--- config.mk ---
export PLATFORM = ihp-sg13g2
export DESIGN_NAME = rpn_stack_ctrl
export DESIGN_NICKNAME = d
export VERILOG_FILES = /design/src/rtl/rpn_stack_ctrl.sv
export SDC_FILE = /design/constraint.sdc
export NUM_CORES = 1
export LEC_CHECK = 0
export BUFFER_PORTS_ARGS = -buffer_cell sg13g2_buf_2
export CAP_MARGIN = 5
export CELL_PAD_IN_SITES_DETAIL_PLACEMENT = 2
export CELL_PAD_IN_SITES_GLOBAL_PLACEMENT = 2
export CORE_MARGIN = 20
export CORE_UTILIZATION = 38
export DETAILED_ROUTE_END_ITERATION = 8
export PLACE_DENSITY = 0.83
export SETUP_SLACK_MARGIN = 0.15
export SYNTH_ARGS = -nofsm -noshare
export SYNTH_HDL_FRONTEND = slang
export SYNTH_SLANG_ARGS = --single-unit
--- constraint.sdc ---
create_clock -name clk -period 2.9 [get_ports clk]
set_input_delay 0.435 -clock clk [delete_from_list [all_inputs] [get_ports clk]]
set_output_delay 0.435 -clock clk [all_outputs]
set_load 0.02 [all_outputs]
--- src/rtl/rpn_stack_ctrl.sv ---
// rpn_stack_ctrl: reverse-Polish token controller for an 8-deep stack.
// Operands are pushed. An operator pops b (the top) and then a, and pushes
// the result of a <op> b. Occupancy is tracked here, so an overflow or an
// underflow is refused before it reaches the stack and sets a sticky flag.
module rpn_stack_ctrl #(
   parameter int DATA_W = 8,
   parameter int DEPTH  = 8,
   parameter int CNT_W  = 4
) (
   input  logic              clk,
   input  logic              reset,
   input  logic              tok_valid,
   output logic              tok_ready,
   input  logic              tok_is_op,
   input  logic [DATA_W-1:0] tok_data,
   input  logic              err_clr,
   output logic              stack_enable,
   output logic              stack_push_pop,
   output logic [DATA_W-1:0] stack_data_in,
   input  logic [DATA_W-1:0] stack_data_out,
   output logic [CNT_W-1:0]  depth,
   output logic              res_valid,
   output logic [DATA_W-1:0] res_data,
   output logic              err_overflow,
   output logic              err_underflow
);

   typedef enum logic [2:0] {
      IDLE,
      PUSH,
      POP_B,
      POP_A,
      CAP_A,
      PUSH_R
   } state_t;

   state_t            state;
   logic [DATA_W-1:0] opnd;
   logic [DATA_W-1:0] a;
   logic [DATA_W-1:0] b;
   logic [DATA_W-1:0] result;
   logic [1:0]        opcode;
   logic [DATA_W-1:0] alu;

   localparam logic [CNT_W-1:0] FULL = CNT_W'(DEPTH);
   localparam logic [CNT_W-1:0] TWO  = CNT_W'(2);
   localparam logic [CNT_W-1:0] ONE  = CNT_W'(1);

   // Operator datapath on the captured operands; wraps modulo 2^DATA_W.
   always_comb begin
      alu = '0;
      case (opcode)
         2'b00:   alu = a + b;
         2'b01:   alu = a - b;
         2'b10:   alu = a & b;
         default: alu = a ^ b;
      endcase
   end

   // Token sequencing, occupancy tracking, operand capture and error flags.
   always_ff @(posedge clk or posedge reset) begin
      if (reset) begin
         state         <= IDLE;
         depth         <= '0;
         err_overflow  <= 1'b0;
         err_underflow <= 1'b0;
         opnd          <= '0;
         a             <= '0;
         b             <= '0;
         result        <= '0;
         opcode        <= '0;
      end else begin
         // A clear is overridden by an error raised in the same cycle below.
         if (err_clr) begin
            err_overflow  <= 1'b0;
            err_underflow <= 1'b0;
         end
         case (state)
            IDLE: begin
               if (tok_valid) begin
                  if (!tok_is_op) begin
                     if (depth < FULL) begin
                        opnd  <= tok_data;
                        state <= PUSH;
                     end else begin
                        err_overflow <= 1'b1;
                     end
                  end else begin
                     if (depth >= TWO) begin
                        opcode <= tok_data[1:0];
                        state  <= POP_B;
                     end else begin
                        err_underflow <= 1'b1;
                     end
                  end
               end
            end
            PUSH: begin
               depth <= depth + ONE;
               state <= IDLE;
            end
            POP_B: begin
               depth <= depth - ONE;
               state <= POP_A;
            end
            POP_A: begin
               b     <= stack_data_out;
               depth <= depth - ONE;
               state <= CAP_A;
            end
            CAP_A: begin
               a     <= stack_data_out;
               state <= PUSH_R;
            end
            PUSH_R: begin
               result <= alu;
               depth  <= depth + ONE;
               state  <= IDLE;
            end
            default: state <= IDLE;
         endcase
      end
   end

   // Stack command and handshake decode, purely from the current state.
   always_comb begin
      tok_ready      = (state == IDLE);
      stack_enable   = (state == PUSH) || (state == POP_B) ||
                       (state == POP_A) || (state == PUSH_R);
      stack_push_pop = (state == PUSH) || (state == PUSH_R);
      res_valid      = (state == PUSH_R);
      stack_data_in  = '0;
      if (state == PUSH)
         stack_data_in = opnd;
      else if (state == PUSH_R)
         stack_data_in = alu;
   end

   // The result is presented live during PUSH_R and is held in 'result' after.
   always_comb begin
      res_data = (state == PUSH_R) ? alu : result;
   end

endmodule

* Yosys cells after proc, flatten, opt, wreduce, memory -nomap -nowiden
Index checks and enable logic that the tools add are counted.
** Storage, ports and cells
- Logic and storage cells :: 60
- Input port bits :: 21
- Register bits :: 43
- Output and inout port bits :: 26
** Cells by class
- Bitwise operators :: 3
- $add $sub $neg :: 4
- Reduce and logical (&&, ||, !) cells :: 12
- Mux-type cells :: 20
- Magnitude comparators :: 2
- Equality and inequality tests :: 10
** Operators with widths (count)
- 8-bit 2-to-1 mux :: 3
- 8-bit one-hot mux with 3 select lines :: 1
- 3-bit 2-to-1 mux :: 4
- 3-bit one-hot mux with 4 select lines :: 1
- 1-bit 2-to-1 mux :: 10
- 8-bit adder :: 1
- 8-bit AND :: 1
- 4-bit one-hot mux with 2 select lines :: 1
- 4-bit AND reduction :: 2
- 8-bit subtractor :: 1
- 8-bit bitwise XOR :: 1
- 3-bit by 2-bit equality test with 1-bit output, second input constant :: 2
- 3-bit equality test, second input constant :: 2
- 4-bit by 1-bit adder with 4-bit output, second input constant :: 1
- 4-bit by 2-bit >= comparator with 1-bit output, second input constant :: 1
- 1-bit logical OR :: 4
- 4-bit < comparator, second input constant :: 1
- 2-bit OR reduction :: 2
- 4-bit by 1-bit subtractor with 4-bit output, second input constant :: 1
- 3-bit by 1-bit equality test with 1-bit output, second input constant :: 1
- 3-bit logical NOT :: 1
- 3-bit by 1-bit inequality test with 1-bit output, second input constant :: 1
- 3-bit by 2-bit inequality test with 1-bit output, second input constant :: 1
- 3-bit AND reduction :: 1
- 6 further kinds :: 6

* Logic depth before layout (Yosys ltp)
- Depth after elaboration :: 5
- Depth in mapped cells :: 11
- Depth with buffers taken out :: 9

* Worst setup path after synthesis
Ideal clock, no wire load.
- Kind :: register -> output
- From :: register b[1]
- To :: output res_data[6]
- Path slack :: 0.611 ns
- Required time :: 2.465 ns
- Cell stages (with the launch flop) :: 11
- Arrival :: 1.854 ns
- Buffers on the path :: 1
- Path through :: dfrbpq_1 -> buf_8 -> nand3b_1 -> a21o_1 -> nand3_1 -> a221oi_1 -> nor4_1 -> nor4_2 -> mux2_1 -> nand4_1 -> o21ai_1
** On the way
- Cells in the longest elaborated chain, start to end :: 3
** RTL lines
- start: declaration :: line 40 : logic [DATA_W-1:0] b;
- start signal: assignment :: line 107 : b <= stack_data_out;
- 8-bit subtractor / 8-bit adder (equally long branches) :: line 54, 53
- 8-bit one-hot mux with 3 select lines (*) :: line 52 : case (opcode)
- 8-bit 2-to-1 mux (*)
- end: declaration :: line 23 : output logic [DATA_W-1:0] res_data,
Every way passes the cells marked *; elsewhere a longest branch is shown, timed or not.

* Worst setup path in the final report
Same ends and word-level chain as after synthesis.

==> reports/summary.txt <==
crit-path cells - buf_2, nor3_2, o21ai_1, nand2_1, a221oi_1, buf_2, buf_1, nor4_2, nor4_2, buf_8, buf_1, a221oi_1, nand4_1, o21ai_1, buf_2
final antenna-violating net count - 0
share of final-layout standard cells stronger than drive strength 1 - 0.1795
insertion delay to the later sink of the worst-skew pair - 0.23 ns
per-cell routed wire length - 32.12 microns
clock sinks - 43
multiplexer share of the synthesized area - 0.1093
number of port buffers - 46
nets in the synthesized netlist - 370
Worst Setup Path Type - register to output pin
number of top-level design ports - 47
Die Y-Extent - 158.2 microns
max-fanout violation count - 0
GR Metal4 Demand/Resource - 0
commonest non-fill, non-tap cell in the layout - sg13g2_buf_2
crit share post-route - 0.9118
weighted congestion reported at the end of routability-driven placement - 0.4915
final wirelength - 14130 microns
fillcell total - 909
routed vias - 2905
Die X-Extent - 158.2 microns
clock input transition at the sequential cells of the worst setup and hold paths - 0.05 ns
via count of the first global-routing pass - 2993
final number of hold-violating endpoints - 0
num rows - 30
cell with the biggest individual delay on the critical path - sg13g2_dfrbpq_2
nature of the critical path startpoint - register
Slew HR - 0.7990
outcome - completed
flip-flop and latch area - 2116 sq um
gate count of the mapped netlist - 349
TritonCTS clock tree - built
Critical Path RT - 2.47 ns
Starting Density - 0.3967
share of the synthesized area in compound gates (AO/OA/AOI/OAI) - 0.1612
Hold/Removal Path Class - register to register
global-route layer with the greatest usage - Metal2
initial antenna violation count - 0
antenna diode instance count - 0
number of cells traversed by the worst register-to-register path - 14
DR DRC count - 0
Metal3 track demand over resource in global routing - 0.1082
combinational family with the most area after synthesis - simple AND/OR/NAND/NOR gates
worst hold path stage count - 2
worst setup slack for register-to-register paths - 0.91 ns
parity-gate share of the synthesized area counting xor and xnor cells - 0.04372
final max-slew violation count - 0
mean post-synth cell area - 15.22 sq um
Avg Vias per Cell - 6.602
clock root buffer - sg13g2_buf_4
count of inserted tapcells - 0
CTS HTree Levels - 3
Setup Skew - 0.01104 ns
Final min period - 2.644 ns
area of combinational cells with multiple inputs - 2976 sq um
Final nets - 458
initial drt markers - 173
Core ar. - 13390 sq um
Initial DRT Pass Iterations - 4
most used cells in the layout excluding fill and tap cells - sg13g2_buf_2, sg13g2_buf_1, sg13g2_dfrbpq_1, sg13g2_o21ai_1, sg13g2_mux2_1
reported max-cap violation count - 0
maximum operating frequency - 0.3782 GHz
maximum number of pins on one net before global-route repair - 9
arrival time of data at the critical path endpoint - 2.21 ns
TritonCTS Buffers - 9
RSZ-0062 raised after global routing - true
Total Negative Setup Slacks - 0 ns
cell area after technology mapping - 5313 sq um
first-pass GRT wire length - 20850 microns
share of the core filled with cells - 0.4596
largest incremental delay on the critical path - 0.21 ns
DP HPWL - 10770 microns
number of distinct standard cells referenced by the synthesized netlist - 32
total setup violations reported at the end of the flow - 0
Worst Setup End Kind - output pin
most frequent CP cell - sg13g2_buf_2
cts hold-fix bufs - 0
Layout area overhead - 15.85%
area share of and/or/nand/nor cells after synthesis - 0.2357
Metal2 Usage GRT - 0.2004
worst slew pin tran - 0.5040 ns
CTS Buffer Depth - 2
top fanout value on the critical path - 7
overall global routing resource usage - 0.07450
Yosys reg bits - 43
fraction of the yosys area taken by sequential cells - 0.3965
total die area - 25040 sq um
aggregate global routing overflow - 0
Yosys warning total - 1
## routing by layer
| metal | wire [microns] | vias to the layer above | share of wire |
|---|---|---|---|
| Metal1 | - | 1453 | - |
| Metal2 | 8025 | 1377 | 0.57 |
| Metal3 | 5640 | 73 | 0.40 |
| Metal4 | 443 | 2 | 0.031 |
| Metal5 | 22 | - | 0.0016 |
## Yosys cell counts (all sizes together)
master | n | area share
nand4 | 3 | 0.0061
a221oi | 8 | 0.022
a21o | 8 | 0.019
nand3 | 14 | 0.024
mux2 | 32 | 0.11
and3 | 3 | 0.0072
dfrbpq | 43 | 0.40
nor2b | 3 | 0.0058
nand2b | 8 | 0.015
nand3b | 3 | 0.0072
xnor2 | 13 | 0.036
inv | 17 | 0.017
buf | 20 | 0.036
nand2 | 27 | 0.037
xor2 | 3 | 0.0082
o21ai | 34 | 0.058
nor4 | 7 | 0.018
or2 | 6 | 0.010
nor2 | 28 | 0.038
nor3 | 17 | 0.030
a22oi | 7 | 0.014
a21oi | 28 | 0.048
or3 | 3 | 0.0075
or4 | 5 | 0.014
and2 | 9 | 0.015
## critical path, delay by kind of cell (launching register included)
family | cells | cell delay [ns]
simple gates | 5 | 0.60
flops | 1 | 0.21
buf+inv | 6 | 0.63
compound gates | 4 | 0.53
## layout make-up
class,count,share of cell area
Sequential cell,43,0.3438
Timing Repair Buffer,97,0.1321
Multi-Input combinational cell,269,0.4835
Clock buffer,9,0.02123
Clock inverter,5,0.004422
Inverter,17,0.01504
## kinds of logic (layout without fill, tap and decap cells)
family / count (synthesis) / count (layout)
buffers and inverters: 37 / 128
multiplexers: 32 / 32
AO/OA/AOI/OAI: 85 / 85
AND/OR/NAND/NOR: 136 / 136
flip-flops: 43 / 43
XOR/XNOR: 16 / 16
## flip-flops by register name (all words and copies together) (netlist names)
register	cells
a	8
b	8
depth	4
err_overflow	1
err_underflow	1
opcode	2
opnd	8
result	8
state	3
## worst paths after layout
path | end | startpoint
worst max-delay path | res_data[6] | b[1]
worst min-delay path | err_underflow | err_underflow
worst max register to register | result[6] | b[1]
worst min register to register | err_underflow | err_underflow
max in group asynchronous | result[5] | reset
min in group asynchronous | b[0] | reset
## timing repair
item / 4_1_cts / 5_1_grt
endpoints found under the hold margin: 0 / 0
setup buffers: 5 / 14
setup endpoints to repair: 8 / 10
pin swaps: 3 / 10
resized for setup: 1 / 14
## through the flow
stage                     hold slack [ns]  setup WS (ns)  area (sq um)  std cells
after floorplan                    0.2986         0.6109          5313        349
after global placement             0.2810         0.3573          5770        407
after detailed placement           0.2836         0.2088          5770        407
after CTS                          0.3000         0.1328          5993        426
after global routing               0.3209        0.01927          6154        440
final                              0.2971         0.2557          6154        440
Power is left out: the tool's default activity adds up to more than one toggle a clock period on the data nets, which glitch-free logic cannot reach.
